This design was run with modified .lib files in place of the original ASAP7 PDK's. Gate delays, capacitances and power were changed (see the excerpt below), so these are not the results of the original ASAP7. The PDK's .lef, .gds and wire RC files are unchanged.

## src/rtl/mmio_slot_arbiter.sv

```systemverilog
// Round-robin arbiter sharing one MMIO slot between NUM_MASTERS requesters.
// Runs one slot transaction at a time, with a timeout abort for hung slots.
module mmio_slot_arbiter #(
  parameter int NUM_MASTERS    = 2,
  parameter int TIMEOUT_CYCLES = 16
) (
  input  logic                      clk_i,
  input  logic                      rst_i,
  input  logic [NUM_MASTERS-1:0]    req_valid_i,
  input  logic [NUM_MASTERS-1:0]    req_write_i,
  input  logic [8*NUM_MASTERS-1:0]  req_addr_i,
  input  logic [32*NUM_MASTERS-1:0] req_wdata_i,
  output logic [NUM_MASTERS-1:0]    req_ready_o,
  output logic [NUM_MASTERS-1:0]    resp_valid_o,
  output logic [31:0]               resp_rdata_o,
  output logic                      resp_slave_error_o,
  output logic                      resp_decode_error_o,
  output logic                      resp_timeout_o,
  output logic                      chip_select_o,
  output logic                      read_o,
  output logic                      write_o,
  output logic [7:0]                addr_o,
  output logic [31:0]               wr_data_o,
  output logic                      transaction_completed_o,
  input  logic [31:0]               rd_data_i,
  input  logic                      wr_done_i,
  input  logic                      rd_done_i,
  input  logic                      slave_error_i,
  input  logic                      decode_error_i
);

  localparam int IDXW = $clog2(NUM_MASTERS);
  localparam int CNTW = $clog2(TIMEOUT_CYCLES);
  localparam logic [CNTW-1:0] CNT_LAST = CNTW'(TIMEOUT_CYCLES - 1);
  localparam logic [IDXW-1:0] LAST_IDX = IDXW'(NUM_MASTERS - 1);

  typedef enum logic [1:0] {
    ST_IDLE     = 2'd0,
    ST_ISSUE    = 2'd1,
    ST_COMPLETE = 2'd2
  } state_e;

  state_e                  state_q;
  logic [IDXW-1:0]         last_grant_q;
  logic [IDXW-1:0]         grant_q;
  logic [CNTW-1:0]         cnt_q;
  logic                    cs_q;
  logic                    rd_q;
  logic                    wr_q;
  logic [7:0]              addr_q;
  logic [31:0]             wdata_q;
  logic [NUM_MASTERS-1:0]  resp_valid_q;
  logic [31:0]             rdata_q;
  logic                    slv_err_q;
  logic                    dec_err_q;
  logic                    timeout_q;
  logic                    tc_q;

  logic                    win_found;
  logic [IDXW-1:0]         win_idx;
  logic                    slot_done;

  // Search starts one past the last grant and wraps, first requester wins.
  always_comb begin
    win_found = 1'b0;
    win_idx   = '0;
    for (int k = 1; k <= NUM_MASTERS; k++) begin
      if (!win_found && req_valid_i[(int'(last_grant_q) + k) % NUM_MASTERS]) begin
        win_found = 1'b1;
        win_idx   = IDXW'((int'(last_grant_q) + k) % NUM_MASTERS);
      end
    end
  end

  always_comb begin
    req_ready_o = '0;
    if (!rst_i && state_q == ST_IDLE && win_found) req_ready_o[win_idx] = 1'b1;
  end

  assign slot_done = wr_done_i | rd_done_i | slave_error_i | decode_error_i;

  always_ff @(posedge clk_i) begin
    if (rst_i) begin
      state_q      <= ST_IDLE;
      last_grant_q <= LAST_IDX;
      grant_q      <= '0;
      cnt_q        <= '0;
      cs_q         <= 1'b0;
      rd_q         <= 1'b0;
      wr_q         <= 1'b0;
      addr_q       <= '0;
      wdata_q      <= '0;
      resp_valid_q <= '0;
      rdata_q      <= '0;
      slv_err_q    <= 1'b0;
      dec_err_q    <= 1'b0;
      timeout_q    <= 1'b0;
      tc_q         <= 1'b0;
    end else begin
      resp_valid_q <= '0;
      tc_q         <= 1'b0;
      case (state_q)
        ST_IDLE: begin
          if (win_found) begin
            grant_q      <= win_idx;
            last_grant_q <= win_idx;
            addr_q       <= req_addr_i[8*int'(win_idx) +: 8];
            wdata_q      <= req_wdata_i[32*int'(win_idx) +: 32];
            rd_q         <= ~req_write_i[win_idx];
            wr_q         <= req_write_i[win_idx];
            cs_q         <= 1'b1;
            cnt_q        <= '0;
            timeout_q    <= 1'b0;
            state_q      <= ST_ISSUE;
          end
        end
        ST_ISSUE: begin
          // A done on the last counted cycle takes precedence over the timeout.
          if (slot_done || cnt_q == CNT_LAST) begin
            if (slot_done) begin
              rdata_q   <= wr_q ? 32'd0 : rd_data_i;
              slv_err_q <= slave_error_i;
              dec_err_q <= decode_error_i;
              timeout_q <= 1'b0;
            end else begin
              rdata_q   <= 32'd0;
              slv_err_q <= 1'b0;
              dec_err_q <= 1'b0;
              timeout_q <= 1'b1;
            end
            cs_q                  <= 1'b0;
            rd_q                  <= 1'b0;
            wr_q                  <= 1'b0;
            tc_q                  <= 1'b1;
            resp_valid_q[grant_q] <= 1'b1;
            state_q               <= ST_COMPLETE;
          end else begin
            cnt_q <= cnt_q + 1'b1;
          end
        end
        ST_COMPLETE: state_q <= ST_IDLE;
        default:     state_q <= ST_IDLE;
      endcase
    end
  end

  assign resp_valid_o            = resp_valid_q;
  assign resp_rdata_o            = rdata_q;
  assign resp_slave_error_o      = slv_err_q;
  assign resp_decode_error_o     = dec_err_q;
  assign resp_timeout_o          = timeout_q;
  assign chip_select_o           = cs_q;
  assign read_o                  = rd_q;
  assign write_o                 = wr_q;
  assign addr_o                  = addr_q;
  assign wr_data_o               = wdata_q;
  assign transaction_completed_o = tc_q;

endmodule

```

## config.mk

```make
export PLATFORM = asap7
export DESIGN_NAME = mmio_slot_arbiter
export DESIGN_NICKNAME = d
export VERILOG_FILES = /design/src/rtl/mmio_slot_arbiter.sv
export SDC_FILE = /design/constraint.sdc
export NUM_CORES = 1
export LEC_CHECK = 0
export BUFFER_PORTS_ARGS = -buffer_cell BUFx2_ASAP7_75t_R
export CAP_MARGIN = 25
export CORE_ASPECT_RATIO = 0.6
export CORE_MARGIN = 0.5
export CORE_UTILIZATION = 23
export CORNER = WC
export CTS_BUF_LIST = BUFx4_ASAP7_75t_R BUFx8_ASAP7_75t_R BUFx16f_ASAP7_75t_R
export CTS_CLUSTER_SIZE = 8
export DETAILED_ROUTE_END_ITERATION = 10
export PLACE_DENSITY = 0.45
export SETUP_SLACK_MARGIN = 20.0
export SLEW_MARGIN = 15
export SYNTH_ARGS = -nofsm -noshare
export SYNTH_HDL_FRONTEND = slang
export SYNTH_SLANG_ARGS = --single-unit
export WC_NLDM_LIB_FILES = /design/modified/asap7sc7p5t_AO_RVT_SS_nldm_211120.lib /design/modified/asap7sc7p5t_INVBUF_RVT_SS_nldm_220122.lib /design/modified/asap7sc7p5t_OA_RVT_SS_nldm_211120.lib /design/modified/asap7sc7p5t_SIMPLE_RVT_SS_nldm_211120.lib /design/modified/asap7sc7p5t_SEQ_RVT_SS_nldm_220123.lib
```

## constraint.sdc

```tcl
# times in ps, capacitances in fF
create_clock -name clk_i -period 690 [get_ports clk_i]
set_clock_uncertainty 20 [all_clocks]
set_input_delay 138 -clock clk_i [delete_from_list [all_inputs] [get_ports clk_i]]
set_output_delay 138 -clock clk_i [all_outputs]
set_load 1 [all_outputs]
```

## asap7_excerpts/config.mk

```make
# From asap7/config.mk (excerpt)
# The design's config.mk overrides what is set with ?=.
export DONT_USE_CELLS          = *x1p*_ASAP7* *xp*_ASAP7*
export DONT_USE_CELLS          += SDF* ICG*
export IO_PLACER_H             ?= M4
export IO_PLACER_V             ?= M5
export MIN_ROUTING_LAYER       ?= M2
export MIN_CLK_ROUTING_LAYER   ?= M4
export MAX_ROUTING_LAYER       ?= M7
```

## asap7_excerpts/tech.lef

```lef
# From asap7/lef/asap7_tech_1x_201209.lef (excerpt)
LAYER M2
  TYPE ROUTING ;
  DIRECTION HORIZONTAL ;
  WIDTH 0.018 ;
  PITCH 0.045 0.036 ;
END M2
LAYER M3
  TYPE ROUTING ;
  DIRECTION VERTICAL ;
  PITCH 0.036 ;
  WIDTH 0.018 ;
END M3
LAYER M4
  TYPE ROUTING ;
  DIRECTION HORIZONTAL ;
  PITCH 0.048 ;
  WIDTH 0.024 ;
END M4
LAYER M5
  TYPE ROUTING ;
  DIRECTION VERTICAL ;
  PITCH 0.048 ;
  WIDTH 0.024 ;
END M5
LAYER M6
  TYPE ROUTING ;
  DIRECTION HORIZONTAL ;
  PITCH 0.064 ;
  WIDTH 0.032 ;
END M6
LAYER M7
  TYPE ROUTING ;
  DIRECTION VERTICAL ;
  PITCH 0.064 ;
  WIDTH 0.032 ;
  TYPE ROUTING ;
  DIRECTION VERTICAL ;
END M7
# From asap7/lef/asap7sc7p5t_28_R_1x_220121a.lef (excerpt)
SITE asap7sc7p5t
  CLASS CORE ;
  SIZE 0.054 BY 0.270 ;
END asap7sc7p5t
```

## asap7_excerpts/setRC.tcl

```tcl
# From asap7/setRC.tcl (excerpt)
# kohm/um and fF/um, for estimates until the routed wires are extracted.
set_layer_rc -layer M2 -resistance 4.62311E-02 -capacitance 1.84542E-01
set_layer_rc -layer M3 -resistance 3.63251E-02 -capacitance 1.53955E-01
set_layer_rc -layer M4 -resistance 2.03083E-02 -capacitance 1.89434E-01
set_layer_rc -layer M5 -resistance 1.93005E-02 -capacitance 1.71593E-01
set_layer_rc -layer M6 -resistance 1.18619E-02 -capacitance 1.76146E-01
set_layer_rc -layer M7 -resistance 1.25311E-02 -capacitance 1.47030E-01
set_wire_rc -signal -resistance 3.23151E-02 -capacitance 1.73323E-01
set_wire_rc -clock -resistance 5.13971E-02 -capacitance 1.44549E-01
```

## asap7_excerpts/modified/cells.lib

```liberty
/* modified .lib (not the original values) */
/* Excerpt of the modified library that the flow read. It holds, for a selection of cell families,
   the type with the most total area after synthesis of run 1. It also covers part of the worst
   setup path after synthesis of run 1. Some of that path's arcs have their delay table, with only
   the index points near the path's slews and loads. Where several tables fit an arc's edges, the
   slowest sets its delay; tables that set no delay on this path are left out. Further tables are
   examples, with their first few index points only. All files have the units and conditions of the
   first. Other cells, attributes and tables are omitted. */
/* /design/modified/asap7sc7p5t_AO_RVT_SS_nldm_211120.lib (modified) */
library (asap7sc7p5t_AO_RVT_SS_nldm_211120) {
  delay_model : table_lookup;
  capacitive_load_unit (1,ff);
  leakage_power_unit : "1pW";
  time_unit : "1ps";
  voltage_unit : "1V";
  input_threshold_pct_fall : 50;
  input_threshold_pct_rise : 50;
  nom_voltage : 0.63;
  output_threshold_pct_fall : 50;
  output_threshold_pct_rise : 50;
  slew_lower_threshold_pct_fall : 10;
  slew_lower_threshold_pct_rise : 10;
  slew_upper_threshold_pct_fall : 90;
  slew_upper_threshold_pct_rise : 90;
  lu_table_template (delay_template_7x7_x1) {
    variable_1 : input_net_transition;
    variable_2 : total_output_net_capacitance;
  }
  cell (AO22x1_ASAP7_75t_R) {
    area : 0.13122;
    leakage_power () {
      value : 1147.69;
    }
    pin (Y) {
      direction : output;
      function : "(A1 * A2) + (B1 * B2)";
      timing () {
        related_pin : "A1";
        timing_sense : positive_unate;
        timing_type : combinational;
        cell_rise (delay_template_7x7_x1) {
          index_1 ("5, 10");
          index_2 ("0.72, 1.44, 2.88");
          values ( \
            "35.2661, 41.8346, 53.4117", \
            "36.8355, 43.4034, 54.9774" \
          );
        }
      }
    }
    pin (A1) {
      direction : input;
      capacitance : 0.347415;
      rise_capacitance : 0.347415;
      fall_capacitance : 0.346017;
    }
    pin (A2) {
      direction : input;
      capacitance : 0.380679;
      rise_capacitance : 0.378304;
      fall_capacitance : 0.380679;
    }
    pin (B1) {
      direction : input;
      capacitance : 0.36981;
      rise_capacitance : 0.36981;
      fall_capacitance : 0.365026;
    }
    pin (B2) {
      direction : input;
      capacitance : 0.395381;
      rise_capacitance : 0.395381;
      fall_capacitance : 0.395198;
    }
  }
}
/* /design/modified/asap7sc7p5t_INVBUF_RVT_SS_nldm_220122.lib (modified) */
library (asap7sc7p5t_INVBUF_RVT_SS_nldm_211120) {
  lu_table_template (delay_template_7x7_x1) {
    variable_1 : input_net_transition;
    variable_2 : total_output_net_capacitance;
  }
  cell (BUFx2_ASAP7_75t_R) {
    area : 0.0729;
    leakage_power () {
      value : 999.527;
    }
    pin (Y) {
      direction : output;
      function : "A";
    }
    pin (A) {
      direction : input;
      capacitance : 0.39507;
      rise_capacitance : 0.39507;
      fall_capacitance : 0.394973;
    }
  }
  cell (BUFx3_ASAP7_75t_R) {
    area : 0.08748;
    pin (Y) {
      direction : output;
      function : "A";
      timing () {
        related_pin : "A";
        timing_sense : positive_unate;
        timing_type : combinational;
        cell_fall (delay_template_7x7_x1) {
          index_1 ("40, 80, 160");
          index_2 ("2.88, 5.76");
          values ( \
            "63.8372, 72.8043", \
            "81.0865, 90.4463", \
            "103.526, 113.784" \
          );
        }
      }
    }
    pin (A) {
      direction : input;
      capacitance : 0.458411;
      rise_capacitance : 0.458372;
      fall_capacitance : 0.458411;
    }
  }
  cell (INVx1_ASAP7_75t_R) {
    area : 0.04374;
    leakage_power () {
      value : 516.225;
    }
    pin (Y) {
      direction : output;
      function : "!A";
      timing () {
        related_pin : "A";
        timing_sense : negative_unate;
        timing_type : combinational;
        cell_rise (delay_template_7x7_x1) {
          index_1 ("20, 40, 80");
          index_2 ("0.72, 1.44, 2.88");
          values ( \
            "15.0579, 19.8285, 29.0224", \
            "19.966, 26.5579, 36.5367", \
            "26.4626, 35.6415, 49.4248" \
          );
        }
      }
    }
    pin (A) {
      direction : input;
      capacitance : 0.480376;
      rise_capacitance : 0.480376;
      fall_capacitance : 0.479833;
    }
  }
}
/* /design/modified/asap7sc7p5t_OA_RVT_SS_nldm_211120.lib (modified) */
library (asap7sc7p5t_OA_RVT_SS_nldm_211120) {
  lu_table_template (delay_template_7x7_x1) {
    variable_1 : input_net_transition;
    variable_2 : total_output_net_capacitance;
  }
  power_lut_template (power_template_7x7_x1) {
    variable_1 : input_transition_time;
    variable_2 : total_output_net_capacitance;
  }
  cell (OA211x2_ASAP7_75t_R) {
    area : 0.11664;
    leakage_power () {
      value : 2379.4;
    }
    pin (Y) {
      direction : output;
      function : "(A1 * B * C) + (A2 * B * C)";
      internal_power () {
        related_pin : "C";
        when : "(!A1 * A2 * B)";
        rise_power (power_template_7x7_x1) {
          index_1 ("5, 10");
          index_2 ("1.44, 2.88");
          values ( \
            "0.124015, 0.127265", \
            "0.123432, 0.126692" \
          );
        }
      }
    }
    pin (A1) {
      direction : input;
      capacitance : 0.488719;
      rise_capacitance : 0.486058;
      fall_capacitance : 0.488719;
    }
    pin (A2) {
      direction : input;
      capacitance : 0.519915;
      rise_capacitance : 0.519915;
      fall_capacitance : 0.519429;
    }
    pin (B) {
      direction : input;
      capacitance : 0.394137;
      rise_capacitance : 0.394137;
      fall_capacitance : 0.38873;
    }
    pin (C) {
      direction : input;
      capacitance : 0.405168;
      rise_capacitance : 0.405168;
      fall_capacitance : 0.397731;
    }
  }
  cell (OAI21x1_ASAP7_75t_R) {
    area : 0.11664;
    pin (Y) {
      direction : output;
      function : "(!A1 * !A2) + (!B)";
      timing () {
        related_pin : "B";
        timing_sense : negative_unate;
        timing_type : combinational;
        when : "(!A1 * A2)";
        cell_fall (delay_template_7x7_x1) {
          index_1 ("40, 80, 160");
          index_2 ("2.88, 5.76");
          values ( \
            "44.1101, 61.2092", \
            "58.5746, 79.4805", \
            "78.3253, 106.636" \
          );
        }
      }
    }
    pin (A1) {
      direction : input;
      capacitance : 1.1105;
      rise_capacitance : 1.1105;
      fall_capacitance : 1.09996;
    }
    pin (A2) {
      direction : input;
      capacitance : 0.944316;
      rise_capacitance : 0.944316;
      fall_capacitance : 0.942299;
    }
    pin (B) {
      direction : input;
      capacitance : 1.26096;
      rise_capacitance : 1.25997;
      fall_capacitance : 1.26096;
    }
  }
}
/* /design/modified/asap7sc7p5t_SIMPLE_RVT_SS_nldm_211120.lib (modified) */
library (asap7sc7p5t_SIMPLE_RVT_SS_nldm_211120) {
  lu_table_template (delay_template_7x7_x1) {
    variable_1 : input_net_transition;
    variable_2 : total_output_net_capacitance;
  }
  power_lut_template (power_template_7x7_x1) {
    variable_1 : input_transition_time;
    variable_2 : total_output_net_capacitance;
  }
  cell (AND2x2_ASAP7_75t_R) {
    area : 0.08748;
    leakage_power () {
      value : 1513.17;
    }
    pin (Y) {
      direction : output;
      function : "(A * B)";
      timing () {
        related_pin : "B";
        timing_sense : positive_unate;
        timing_type : combinational;
        cell_rise (delay_template_7x7_x1) {
          index_1 ("40, 80, 160, 320");
          index_2 ("1.44, 2.88");
          values ( \
            "70.8696, 81.0842", \
            "87.5472, 98.0633", \
            "110.476, 121.417", \
            "140.034, 152.199" \
          );
        }
      }
      internal_power () {
        related_pin : "B";
        rise_power (power_template_7x7_x1) {
          index_1 ("5, 10, 20");
          index_2 ("1.44, 2.88");
          values ( \
            "0.12774, 0.133306", \
            "0.126178, 0.131375", \
            "0.122911, 0.127725" \
          );
        }
      }
    }
    pin (A) {
      direction : input;
      capacitance : 0.380372;
      rise_capacitance : 0.380372;
      fall_capacitance : 0.371581;
    }
    pin (B) {
      direction : input;
      capacitance : 0.41683;
      rise_capacitance : 0.416405;
      fall_capacitance : 0.41683;
    }
  }
  cell (NAND2x1_ASAP7_75t_R) {
    area : 0.08748;
    leakage_power () {
      value : 795.522;
    }
    pin (Y) {
      direction : output;
      function : "(!A) + (!B)";
      timing () {
        related_pin : "A";
        timing_sense : negative_unate;
        timing_type : combinational;
        cell_rise (delay_template_7x7_x1) {
          index_1 ("5, 10, 20");
          index_2 ("0.72, 1.44, 2.88");
          values ( \
            "16.3039, 21.4736, 31.5953", \
            "18.0948, 23.3089, 33.4725", \
            "21.948, 27.1305, 37.2945" \
          );
        }
      }
    }
    pin (A) {
      direction : input;
      capacitance : 1.03589;
      rise_capacitance : 1.03589;
      fall_capacitance : 0.99951;
    }
    pin (B) {
      direction : input;
      capacitance : 1.03538;
      rise_capacitance : 1.03527;
      fall_capacitance : 1.03538;
    }
  }
  cell (NOR2x1_ASAP7_75t_R) {
    area : 0.08748;
    leakage_power () {
      value : 1244.33;
    }
    pin (Y) {
      direction : output;
      function : "(!A * !B)";
      timing () {
        related_pin : "A";
        timing_sense : negative_unate;
        timing_type : combinational;
        cell_rise (delay_template_7x7_x1) {
          index_1 ("5, 10, 20");
          index_2 ("0.72, 1.44, 2.88");
          values ( \
            "21.1959, 28.2641, 42.2461", \
            "23.6767, 30.7973, 44.8368", \
            "27.9713, 35.1451, 49.27" \
          );
        }
      }
    }
    pin (A) {
      direction : input;
      capacitance : 0.940205;
      rise_capacitance : 0.913092;
      fall_capacitance : 0.940205;
    }
    pin (B) {
      direction : input;
      capacitance : 0.955654;
      rise_capacitance : 0.955654;
      fall_capacitance : 0.953931;
    }
  }
  cell (OR3x1_ASAP7_75t_R) {
    area : 0.08748;
    leakage_power () {
      value : 721.044;
    }
    pin (Y) {
      direction : output;
      function : "(A) + (B) + (C)";
      timing () {
        related_pin : "C";
        timing_sense : positive_unate;
        timing_type : combinational;
        cell_fall (delay_template_7x7_x1) {
          index_1 ("40, 80");
          index_2 ("0.72, 1.44");
          values ( \
            "80.9376, 89.871", \
            "90.4958, 99.7786" \
          );
        }
      }
    }
    pin (A) {
      direction : input;
      capacitance : 0.527212;
      rise_capacitance : 0.527212;
      fall_capacitance : 0.526501;
    }
    pin (B) {
      direction : input;
      capacitance : 0.490467;
      rise_capacitance : 0.484137;
      fall_capacitance : 0.490467;
    }
    pin (C) {
      direction : input;
      capacitance : 0.490967;
      rise_capacitance : 0.48239;
      fall_capacitance : 0.490967;
    }
  }
}
/* /design/modified/asap7sc7p5t_SEQ_RVT_SS_nldm_220123.lib (modified) */
library (asap7sc7p5t_SEQ_RVT_SS_nldm_220123) {
  lu_table_template (delay_template_7x7) {
    variable_1 : input_net_transition;
    variable_2 : total_output_net_capacitance;
  }
  power_lut_template (passive_power_template_7x1) {
    variable_1 : input_transition_time;
  }
  cell (DFFHQNx1_ASAP7_75t_R) {
    area : 0.2916;
    leakage_power () {
      value : 3431.58;
    }
    pin (QN) {
      direction : output;
      function : "IQN";
      timing () {
        related_pin : "CLK";
        timing_sense : non_unate;
        timing_type : rising_edge;
        cell_rise (delay_template_7x7) {
          index_1 ("5, 10");
          index_2 ("0.72, 1.44, 2.88");
          values ( \
            "103.34, 114.802, 133.57", \
            "106.051, 117.505, 136.282" \
          );
        }
      }
    }
    pin (CLK) {
      direction : input;
      capacitance : 0.477903;
      rise_capacitance : 0.477827;
      fall_capacitance : 0.477903;
      internal_power () {
        when : "(!D * !QN)";
        fall_power (passive_power_template_7x1) {
          index_1 ("5, 10, 20");
          values ( \
            "0.514484, 0.512087, 0.507416" \
          );
        }
      }
    }
    pin (D) {
      direction : input;
      capacitance : 0.561457;
      rise_capacitance : 0.561457;
      fall_capacitance : 0.554963;
    }
    ff (IQN,IQNN) {
      clocked_on : "CLK";
      next_state : "!D";
    }
  }
}
```

(results with the modified .lib)
# == Use of the excerpt's cells after synthesis of run 1 ==
# synth_cells_by_type
cell_type,n,area_um2
DFFHQNx1,89,25.952
AND2x2,110,9.623
OA211x2,42,4.899
INVx1,93,4.068
OR3x1,45,3.937
AO22x1,19,2.493
BUFx2,26,1.895
NAND2x1,7,0.612
BUFx3,6,0.525
OAI21x1,2,0.233
NOR2x1,2,0.175
other types (13),67,7.203
all cells,508,61.615

# == Cell delays on the worst setup path before layout of run 1 ==
# OpenSTA, ideal clock, no wires.
# synth_path_start
path_type,reg-to-output
launch_clk_at_ps,0.0
# synth_path_arcs
cell_type,arc,edges,input_slew_ps,fanout,load_cap_fF,cell_delay_ps
DFFHQNx1,CLK to QN,rise to rise,0.0,4,2.54,126.5
AND2x2,B to Y,rise to rise,81.4,2,1.83,90.8
OAI21x1,B to Y,rise to fall,42.4,9,4.31,53.6
BUFx3,A to Y,fall to fall,68.9,10,5.02,83.2
OR3x1,C to Y,fall to fall,41.1,1,0.48,78.2
INVx1,A to Y,fall to rise,27.8,2,2.07,26.6
# synth_path_end
arrival_ps,458.8
t_required_ps,532.0
setup_slack_ps,73.2

(results with the modified .lib)
==> results.json, run 1 <==
{
  "arrival_ps": 607,
  "timing.final.crit_share_pct": 111,
  "io-pin-count": 205,
  "top_signal_layer_used": "M5",
  "area_of_the_core_sq_um": 262,
  "htreeDepth": 3,
  "drtPass1Iterations": 3,
  "clk_latency_ps": 167,
  "max_stage_delay_ps": 170,
  "avgRoutedWirePerCell_microns": 1.91,
  "count_of_different_cell_masters_after_synthesis": 24,
  "critPathMaxFanout": 4,
  "final.setup.worst_slack_ps": -75.4,
  "grtUsageTotal_pct": 6.33,
  "cell_area_synth_sq_um": 61.6,
  "timing_hold_violations_final": 0,
  "drv.max_cap_violation_count": 0,
  "place_congestion": 0.534,
  "hold_crit_class": "in2reg",
  "critPathLaunch": "state_q[0]",
  "fillerInstances": 1248,
  "stdcell_count": 808,
  "worst_ir_drop_vdd_uv": 1140,
  "grt_max_degree": 43,
  "clk_pin_slew_ps": 82,
  "endpoint_kind_of_the_worst_setup_timing_path": "primary output",
  "crit_type": "reg2out",
  "crit_path_top_delay_cell": "DFFHQNx1_ASAP7_75t_R",
  "first_global_vias": 4997,
  "post_dp_cell_area_sq_um": 78.4,
  "vias": 4996,
  "timing.final.max_slew_violations": 0,
  "startpoint_type_of_the_worst_setup_path": "register",
  "slew-limit-headroom_pct": 46.1,
  "floorplan.die_area_sq_um": 303,
  "tritoncts_buffers": 9,
  "wl_m3_microns": 627,
  "rr_endpoint": "wr_data_o[17]",
  "power_leakage_nw": 819,
  "wl_m2_microns": 669,
  "worst-slew-pin-transition_ps": 173,
  "commonest_non_fill_non_tap_cell_in_the_layout": "BUFx2_ASAP7_75t_R",
  "die_h_microns": 13.7,
  "postRouteAntennaNets": 0,
  "timing.critical_path.cells": "AND2x4 -> OAI21x1 -> OR3x1 -> INVx1 -> BUFx3",
  "insertedDiodeCount": 0,
  "detailedRoute.firstIterationViolations": 90,
  "dpl_wire_length_microns": 1180,
  "final_setup_fails": 2,
  "run_status": "finished with violations",
  "sequential_share_of_the_synthesized_area_pct": 42.1,
  "fmax_ghz": 1.31,
  "hold_start": "req_write_i[1]",
  "cts_max_path_buffers": 2,
  "power.density_cell_area_nw_per_um2": 3820,
  "mostFrequentLayoutCells": "BUFx2_ASAP7_75t_R (207), AND2x2_ASAP7_75t_R (109), INVx1_ASAP7_75t_R (92), DFFHQNx1_ASAP7_75t_R (89), OR3x1_ASAP7_75t_R (45)",
  "whs_ps": 17.8,
  "worstPathRequired_ps": 532,
  "r2r_setup_slack_ps": 41,
  "failed_checks": "negative setup slack",
  "initial_utilization_pct": 23.6,
  "r2r_cells": 7,
  "final_layout_size_suffix_gt1_share_pct": 58.2,
  "syn-instance-count": 508,
  "syn_to_final_growth_pct": 33.7,
  "yosys-top-cells-area": "DFFHQNx1_ASAP7_75t_R (42%), AND2x2_ASAP7_75t_R (16%), OA211x2_ASAP7_75t_R (8.0%), INVx1_ASAP7_75t_R (6.6%), OR3x1_ASAP7_75t_R (6.4%)",
  "placed_cells": 783,
  "global_route_wire_length_before_repair_microns": 2390,
  "wirelength_microns": 1550,
  "die_w_microns": 22.1,
  "route.detailed.vias_per_inst": 6.18,
  "synth_area_leader_cell": "DFFHQNx1_ASAP7_75t_R",
  "grt_remaining_overflow": 0,
  "synthesis_stage_register_bit_count": 89,
  "synth_largest_type_area_fraction_pct": 42.1,
  "num-nets-final": 833,
  "postSynthNetCount": 630,
  "detailroute.wirelength.m4_microns": 136,
  "clock_tree.root_cell": "BUFx4_ASAP7_75t_R",
  "setup_repair_after_global_routing_missed_its_margin": "yes",
  "clkSinkCount": 89,
  "r2r-start": "state_q[0]",
  "setup.worst_path.end": "req_ready_o[0]",
  "syn_avg_cell_area_sq_um": 0.121,
  "rows": 46,
  "cts_tree": "done",
  "fin_crit_ps": 765,
  "drc_errors": 0,
  "finish.instance_area_sq_um": 82.4,
  "io_buffer_count": 204,
  "ys.warnings.count": 1
}
metrics by stage:
step,utilization (%),total power (W),setup slack (ps),TNS [ps]
3_5_place_dp,30.0,0.000243,8.53,0
6_report,31.5,0.000315,-75.4,-145
2_1_floorplan,-,0.000218,73.2,0
3_3_place_gp,30.0,0.000243,18.8,0
4_1_cts,31.3,0.000318,-89.1,-171
5_1_grt,31.5,0.000328,-109,-207
where the power goes:
group / total, W / leakage (nW) / internal [W] / switching [W]
clock: 0.0000760 / 20.0 / 0.0000269 / 0.0000490
sequential: 0.000157 / 265 / 0.000154 / 0.00000283
combinational: 0.0000814 / 533 / 0.0000469 / 0.0000339
critical path: cells and delay by family (launching register included):
family	cells	cell delay, ps
AO/OA/AOI/OAI	1	36
buffers and inverters	2	74
flip-flops	1	170
AND/OR/NAND/NOR	2	160
metal layers:
layer,up-vias,track usage (%)
M4,143,2.68
M1,2044,-
M3,299,11.1
M5,0,2.79
M2,2510,14.6
M6,0,0
M7,-,0
sequential cells by signal (all words and copies together), names as in the netlist:
register / count
addr_o: 8
chip_select_o: 1
cnt_q: 4
grant_q: 1
last_grant_q: 1
read_o: 1
resp_decode_error_o: 1
resp_rdata_o: 32
resp_slave_error_o: 1
resp_timeout_o: 1
resp_valid_o: 2
state_q: 2
transaction_completed_o: 1
wr_data_o: 32
write_o: 1
final cells by class:
cell class	count	area (sq um)	share of cell area (%)
clock inverter	7	1.85	2.25
timing repair buffer	227	18.1	21.9
clock buffer	9	0.919	1.11
inverter	93	4.10	4.97
sequential	89	26.0	31.5
tap	92	2.68	3.26
multi-input combinational	291	28.8	35.0
synthesized netlist by cell type:
cell,count
AND2x2_ASAP7_75t_R,110
AND2x4_ASAP7_75t_R,10
AND3x1_ASAP7_75t_R,4
AND3x2_ASAP7_75t_R,2
AND4x1_ASAP7_75t_R,13
AO21x1_ASAP7_75t_R,18
AO21x2_ASAP7_75t_R,2
AO22x1_ASAP7_75t_R,19
AOI21x1_ASAP7_75t_R,5
BUFx2_ASAP7_75t_R,26
BUFx3_ASAP7_75t_R,6
BUFx4f_ASAP7_75t_R,1
BUFx6f_ASAP7_75t_R,2
DFFHQNx1_ASAP7_75t_R,89
INVx1_ASAP7_75t_R,93
NAND2x1_ASAP7_75t_R,7
NOR2x1_ASAP7_75t_R,2
NOR3x1_ASAP7_75t_R,1
OA211x2_ASAP7_75t_R,42
OA21x2_ASAP7_75t_R,6
OAI21x1_ASAP7_75t_R,2
OR3x1_ASAP7_75t_R,45
OR4x1_ASAP7_75t_R,2
OR4x2_ASAP7_75t_R,1
worst min-delay path by stage:
stage                    endpoint  slack, ps  depth (start not counted)
4_1_cts        resp_slave_error_o          1                          2
6_report                  write_o         18                          4
3_5_place_dp         last_grant_q        115                          1
2_1_floorplan        last_grant_q        108                          1
5_1_grt           resp_rdata_o[8]        0.8                          3
3_3_place_gp         last_grant_q        110                          1
cell families after synthesis:
family	Yosys count	share of synthesized area (%)
DFF	89	42.1
AOI/OAI and AO/OA	94	17.2
buffers and inverters	128	11.2
and+or+nand+nor	197	29.5
repair_timing:
item                                    in CTS  in global routing
hold buffers                                 2                  3
gates cloned                                 0                  0
hold endpoints to repair                     2                  3
resized for setup                            4                  2
pin swaps                                    1                  1
setup buffers                                2                  2
endpoints found under the setup margin       2                  2
Power figures use the tool's default switching activity.
==> run 2: changes to the inputs <==
--- a/config.mk
+++ b/config.mk
@@ -16,6 +16,7 @@
 export DETAILED_ROUTE_END_ITERATION = 10
 export PLACE_DENSITY = 0.45
 export SETUP_SLACK_MARGIN = 20.0
+export SKIP_CTS_REPAIR_TIMING = 1
 export SLEW_MARGIN = 15
 export SYNTH_ARGS = -nofsm -noshare
 export SYNTH_HDL_FRONTEND = slang
(results with the modified .lib)
==> results.json, run 2 (synthesis gave the netlist of run 1 again) <==
{
  "insertedDiodeCount": 0,
  "fillerInstances": 1254,
  "drv.max_cap_violation_count": 0,
  "die_w_microns": 22.1,
  "final_layout_size_suffix_gt1_share_pct": 58.1,
  "grt_remaining_overflow": 0,
  "cts_tree": "done",
  "timing.final.max_slew_violations": 0,
  "setup_repair_after_global_routing_missed_its_margin": "yes",
  "hold_crit_class": "in2reg",
  "wirelength_microns": 1540,
  "final.setup.worst_slack_ps": -79.2,
  "crit_type": "reg2out",
  "route.detailed.vias_per_inst": 6.18,
  "placed_cells": 783,
  "r2r_setup_slack_ps": 46,
  "rr_endpoint": "resp_timeout_o",
  "htreeDepth": 3,
  "endpoint_kind_of_the_worst_setup_timing_path": "primary output",
  "failed_checks": "negative setup slack",
  "hold_start": "rst_i",
  "first_global_vias": 4973,
  "stdcell_count": 806,
  "critPathMaxFanout": 4,
  "detailedRoute.firstIterationViolations": 95,
  "arrival_ps": 611,
  "clkSinkCount": 89,
  "initial_utilization_pct": 23.6,
  "crit_buf_inv": 2,
  "drtPass1Iterations": 3,
  "commonest_non_fill_non_tap_cell_in_the_layout": "BUFx2_ASAP7_75t_R",
  "tritoncts_buffers": 9,
  "syn_to_final_growth_pct": 33.1,
  "avgRoutedWirePerCell_microns": 1.91,
  "drc_errors": 0,
  "worst-slew-pin-transition_ps": 173,
  "startpoint_type_of_the_worst_setup_path": "register",
  "clk_pin_slew_ps": 81,
  "r2r_cells": 6,
  "worst_ir_drop_vdd_uv": 1130,
  "die_h_microns": 13.7,
  "power.density_cell_area_nw_per_um2": 3830,
  "whs_endpoint": "resp_valid_o[1]",
  "io-pin-count": 205,
  "dpl_wire_length_microns": 1180,
  "place_worst_setup_slack_ps": 8.53,
  "max_stage_delay_ps": 170,
  "path_delay_family": "flip-flops",
  "power_leakage_nw": 814,
  "clk_latency_ps": 166,
  "global_route_wire_length_before_repair_microns": 2380,
  "r2r-start": "state_q[0]",
  "rows": 46,
  "postRouteAntennaNets": 0,
  "run_status": "finished with violations",
  "fmax_ghz": 1.30,
  "finish.instance_area_sq_um": 82.0,
  "fin_crit_ps": 769,
  "hold_path_depth": 3,
  "final_setup_fails": 2,
  "num-nets-final": 831,
  "timing.critical_path.cells": "AND2x4 -> OAI21x1 -> OR3x1 -> INVx1 -> BUFx3",
  "finalCoreUtilization_pct": 31.3,
  "grt_max_degree": 43,
  "mostFrequentLayoutCells": "BUFx2_ASAP7_75t_R (206), AND2x2_ASAP7_75t_R (109), INVx1_ASAP7_75t_R (92), DFFHQNx1_ASAP7_75t_R (89), OR3x1_ASAP7_75t_R (45)",
  "crit_path_top_delay_cell": "DFFHQNx1_ASAP7_75t_R",
  "grtUsageTotal_pct": 6.29,
  "post_dp_cell_area_sq_um": 78.4,
  "timing_hold_violations_final": 0,
  "vias": 4980,
  "worstPathRequired_ps": 532,
  "floorplan.die_area_sq_um": 303,
  "io_buffer_count": 204,
  "area_of_the_core_sq_um": 262,
  "place_congestion": 0.534,
  "clock_tree.root_cell": "BUFx4_ASAP7_75t_R",
  "slew-limit-headroom_pct": 46.0,
  "cts_max_path_buffers": 2,
  "timing.final.crit_share_pct": 111
}
run 2: cell types whose count changed in the layout (fill, tap and decap cells not counted):
| cell | previous run | this run |
|---|---|---|
| BUFx6f_ASAP7_75t_R | 18 | 17 |
| BUFx2_ASAP7_75t_R | 207 | 206 |
| BUFx12f_ASAP7_75t_R | 1 | 0 |
| BUFx3_ASAP7_75t_R | 1 | 2 |
run 2: worst max-delay path by stage:
stage,startpoint,end,slack [ps],cells past startpoint
6_report,state_q[0],req_ready_o[0],-79,5
5_1_grt,state_q[0],req_ready_o[0],-115,5
4_1_cts,state_q[0],req_ready_o[0],-119,5
3_5_place_dp,rd_done_i,cnt_q[3],9,7
3_3_place_gp,rd_done_i,cnt_q[3],19,7
2_1_floorplan,state_q[0],req_ready_o[0],73,5
run 2: area by class of cell:
type	count	area (sq um)	share of cell area [%]
flip-flops and latches	89	26.0	31.7
multi-input cells	291	28.8	35.2
clock buffers	9	0.919	1.12
well taps	92	2.68	3.27
clock inverters	7	1.85	2.26
repair buffers	225	17.7	21.6
inverters	93	4.10	5.00
run 2: power by group:
part / switching [W] / internal [W]
Combinational: 0.0000337 / 0.0000463
Sequential: 0.00000285 / 0.000154
Clock: 0.0000490 / 0.0000269
run 2: through the flow:
stage          power (W)  setup TNS, ps  hold slack (ps)
2_1_floorplan   0.000218              0              108
3_3_place_gp    0.000243              0              110
3_5_place_dp    0.000243              0              115
4_1_cts         0.000317           -230            -22.4
5_1_grt         0.000327           -220            0.837
6_report        0.000314           -153             15.3
run 2: worst min-delay path: stages:
cell and delay [ps]:
BUFx2_ASAP7_75t_R 48, OR3x1_ASAP7_75t_R 50, INVx1_ASAP7_75t_R 12
run 2: per-layer routing:
metal / global-route usage [%] / wire length [microns] / vias to the layer above
M3: 11.0 / 624 / 304
M6: 0 / 0 / 0
M1: - / - / 2040
M5: 2.80 / 113 / 0
M7: 0 / 0 / -
M4: 2.68 / 137 / 143
M2: 14.5 / 664 / 2493
==> run 3: changes to the inputs <==
--- a/config.mk
+++ b/config.mk
@@ -9,12 +9,12 @@
 export CAP_MARGIN = 25
 export CORE_ASPECT_RATIO = 0.6
 export CORE_MARGIN = 0.5
-export CORE_UTILIZATION = 23
+export CORE_UTILIZATION = 50
 export CORNER = WC
 export CTS_BUF_LIST = BUFx4_ASAP7_75t_R BUFx8_ASAP7_75t_R BUFx16f_ASAP7_75t_R
 export CTS_CLUSTER_SIZE = 8
 export DETAILED_ROUTE_END_ITERATION = 10
-export PLACE_DENSITY = 0.45
+export PLACE_DENSITY = 0.82
 export SETUP_SLACK_MARGIN = 20.0
 export SKIP_CTS_REPAIR_TIMING = 1
 export SLEW_MARGIN = 15
(results with the modified .lib)
==> results.json, run 3 (synthesis gave the netlist of run 1 again) <==
{
  "run_status": "finished with violations",
  "failed_checks": "negative setup slack",
  "grt_remaining_overflow": 0,
  "place_congestion": 0.529,
  "r2r-start": "state_q[0]",
  "final.setup.worst_slack_ps": -64.8,
  "die_h_microns": 9.60,
  "post_dp_cell_area_sq_um": 77.1,
  "power_switching_w": 0.0000788,
  "num-nets-final": 824,
  "drc_errors": 0,
  "endpoint_kind_of_the_worst_setup_timing_path": "primary output",
  "fraction_of_power_spent_switching_nets_pct": 26.1,
  "clock_group_share_of_total_power_pct": 21.8,
  "setup_repair_after_global_routing_missed_its_margin": "yes",
  "fin_crit_ps": 755,
  "place_worst_setup_slack_ps": 15.9,
  "fmax_ghz": 1.32,
  "vias": 4907,
  "rows": 31,
  "first_global_vias": 4819,
  "die_w_microns": 15.3,
  "combPwrFrac_pct": 26.1,
  "io_buffer_count": 204,
  "crit_path_top_delay_cell": "DFFHQNx1_ASAP7_75t_R",
  "detailedRoute.firstIterationViolations": 94,
  "worst-slew-pin-transition_ps": 211,
  "tritoncts_buffers": 9,
  "clock_tree.root_cell": "BUFx4_ASAP7_75t_R",
  "dpl_wire_length_microns": 995,
  "r2r_cells": 6,
  "startpoint_type_of_the_worst_setup_path": "register",
  "io-pin-count": 205,
  "floorplan.die_area_sq_um": 147,
  "intPower_w": 0.000223,
  "wirelength_microns": 1300,
  "clkSinkCount": 89,
  "initial_utilization_pct": 51.6,
  "timing.final.crit_share_pct": 109,
  "commonest_non_fill_non_tap_cell_in_the_layout": "BUFx2_ASAP7_75t_R",
  "htreeDepth": 3,
  "grtUsageTotal_pct": 10.9,
  "slew-limit-headroom_pct": 34.0,
  "final_layout_size_suffix_gt1_share_pct": 57.7,
  "postRouteAntennaNets": 0,
  "cts_tree": "done",
  "cts_max_path_buffers": 2,
  "final_setup_fails": 2,
  "syn_to_final_growth_pct": 29.1,
  "stdcell_count": 769,
  "crit_type": "reg2out",
  "power_leakage_nw": 801,
  "max_stage_delay_ps": 169,
  "whs_ps": 7.57,
  "worst_ir_drop_vdd_uv": 1330,
  "hold_start": "rst_i",
  "area_of_the_core_sq_um": 119,
  "global_route_wire_length_before_repair_microns": 2070,
  "placed_cells": 750,
  "hold_path_depth": 2,
  "drtPass1Iterations": 2,
  "worstPathRequired_ps": 532,
  "timing.critical_path.cells": "AND2x4 -> OAI21x1 -> OR3x1 -> INVx1 -> BUFx3",
  "route.detailed.vias_per_inst": 6.38,
  "arrival_ps": 597,
  "avgRoutedWirePerCell_microns": 1.69,
  "finish.instance_area_sq_um": 79.5,
  "power.density_cell_area_nw_per_um2": 3800,
  "hold_crit_class": "in2reg",
  "timing.final.max_slew_violations": 0,
  "clk_pin_slew_ps": 66,
  "critPathMaxFanout": 4,
  "drv.max_cap_violation_count": 0,
  "insertedDiodeCount": 0,
  "finalCoreUtilization_pct": 66.7,
  "rr_endpoint": "cnt_q[3]",
  "timing_hold_violations_final": 0,
  "share_seq_of_total_power_pct": 52.1,
  "whs_endpoint": "cnt_q[0]",
  "mostFrequentLayoutCells": "BUFx2_ASAP7_75t_R (203), AND2x2_ASAP7_75t_R (109), INVx1_ASAP7_75t_R (92), DFFHQNx1_ASAP7_75t_R (89), OR3x1_ASAP7_75t_R (45)",
  "r2r_setup_slack_ps": 38,
  "grt_max_degree": 60,
  "clk_latency_ps": 154
}
-- run 3: cell types whose count changed in the layout (fill, tap and decap cells not counted), sizes merged --
cell,before,now
INV,95,98
BUF,234,227
CKINVDC,5,2
-- run 3: per-stage QoR --
stage / setup TNS (ps) / total power (W)
after global routing: -168 / 0.000312
after floorplan: 0 / 0.000218
after detailed placement: 0 / 0.000241
after CTS: -186 / 0.000302
final: -129 / 0.000302
after global placement: 0 / 0.000240
-- run 3: worst max path at each step --
| stage | from | endpoint | slack, ps | depth (start not counted) |
|---|---|---|---|---|
| 2_1_floorplan | state_q[0] | req_ready_o[0] | 73 | 5 |
| 3_3_place_gp | rd_done_i | resp_rdata_o[26] | 28 | 6 |
| 3_5_place_dp | rd_done_i | resp_rdata_o[17] | 16 | 6 |
| 4_1_cts | state_q[0] | req_ready_o[1] | -94 | 5 |
| 5_1_grt | state_q[0] | req_ready_o[0] | -85 | 5 |
| 6_report | state_q[0] | req_ready_o[0] | -65 | 5 |
-- run 3: layout make-up --
cell class	instances	area, sq um
Fill cell	643	39.8
Multi-Input combinational cell	291	28.8
Sequential cell	89	26.0
Timing Repair Buffer	218	16.9
Inverter	93	4.10
Tap cell	62	1.81
Clock inverter	7	1.06
Clock buffer	9	0.919
-- run 3: per-layer routing --
| layer | track usage (%) | routed length [microns] | up-vias |
|---|---|---|---|
| M4 | 4.46 | 169 | 133 |
| M7 | 0 | 0 | - |
| M1 | - | - | 2026 |
| M2 | 25.0 | 490 | 2404 |
| M6 | 0 | 0 | 0 |
| M3 | 20.0 | 552 | 344 |
| M5 | 4.26 | 86 | 0 |
-- run 3: power groups by stage --
| stage | combinational, W | sequential (W) | clock, W |
|---|---|---|---|
| floorplan | 0.0000552 | 0.000163 | 0 |
| global placement | 0.0000768 | 0.000163 | 0 |
| detailed placement | 0.0000777 | 0.000163 | 0 |
| CTS | 0.0000781 | 0.000158 | 0.0000668 |
| global route | 0.0000829 | 0.000158 | 0.0000706 |
| finish | 0.0000789 | 0.000158 | 0.0000660 |
-- run 3: worst max-delay path, delay by kind of cell (launching register included) --
| kind | cells | cell delay [ps] |
|---|---|---|
| AOI/OAI and AO/OA | 1 | 36 |
| buffers and inverters | 2 | 74 |
| DFF | 1 | 169 |
| and+or+nand+nor | 2 | 164 |
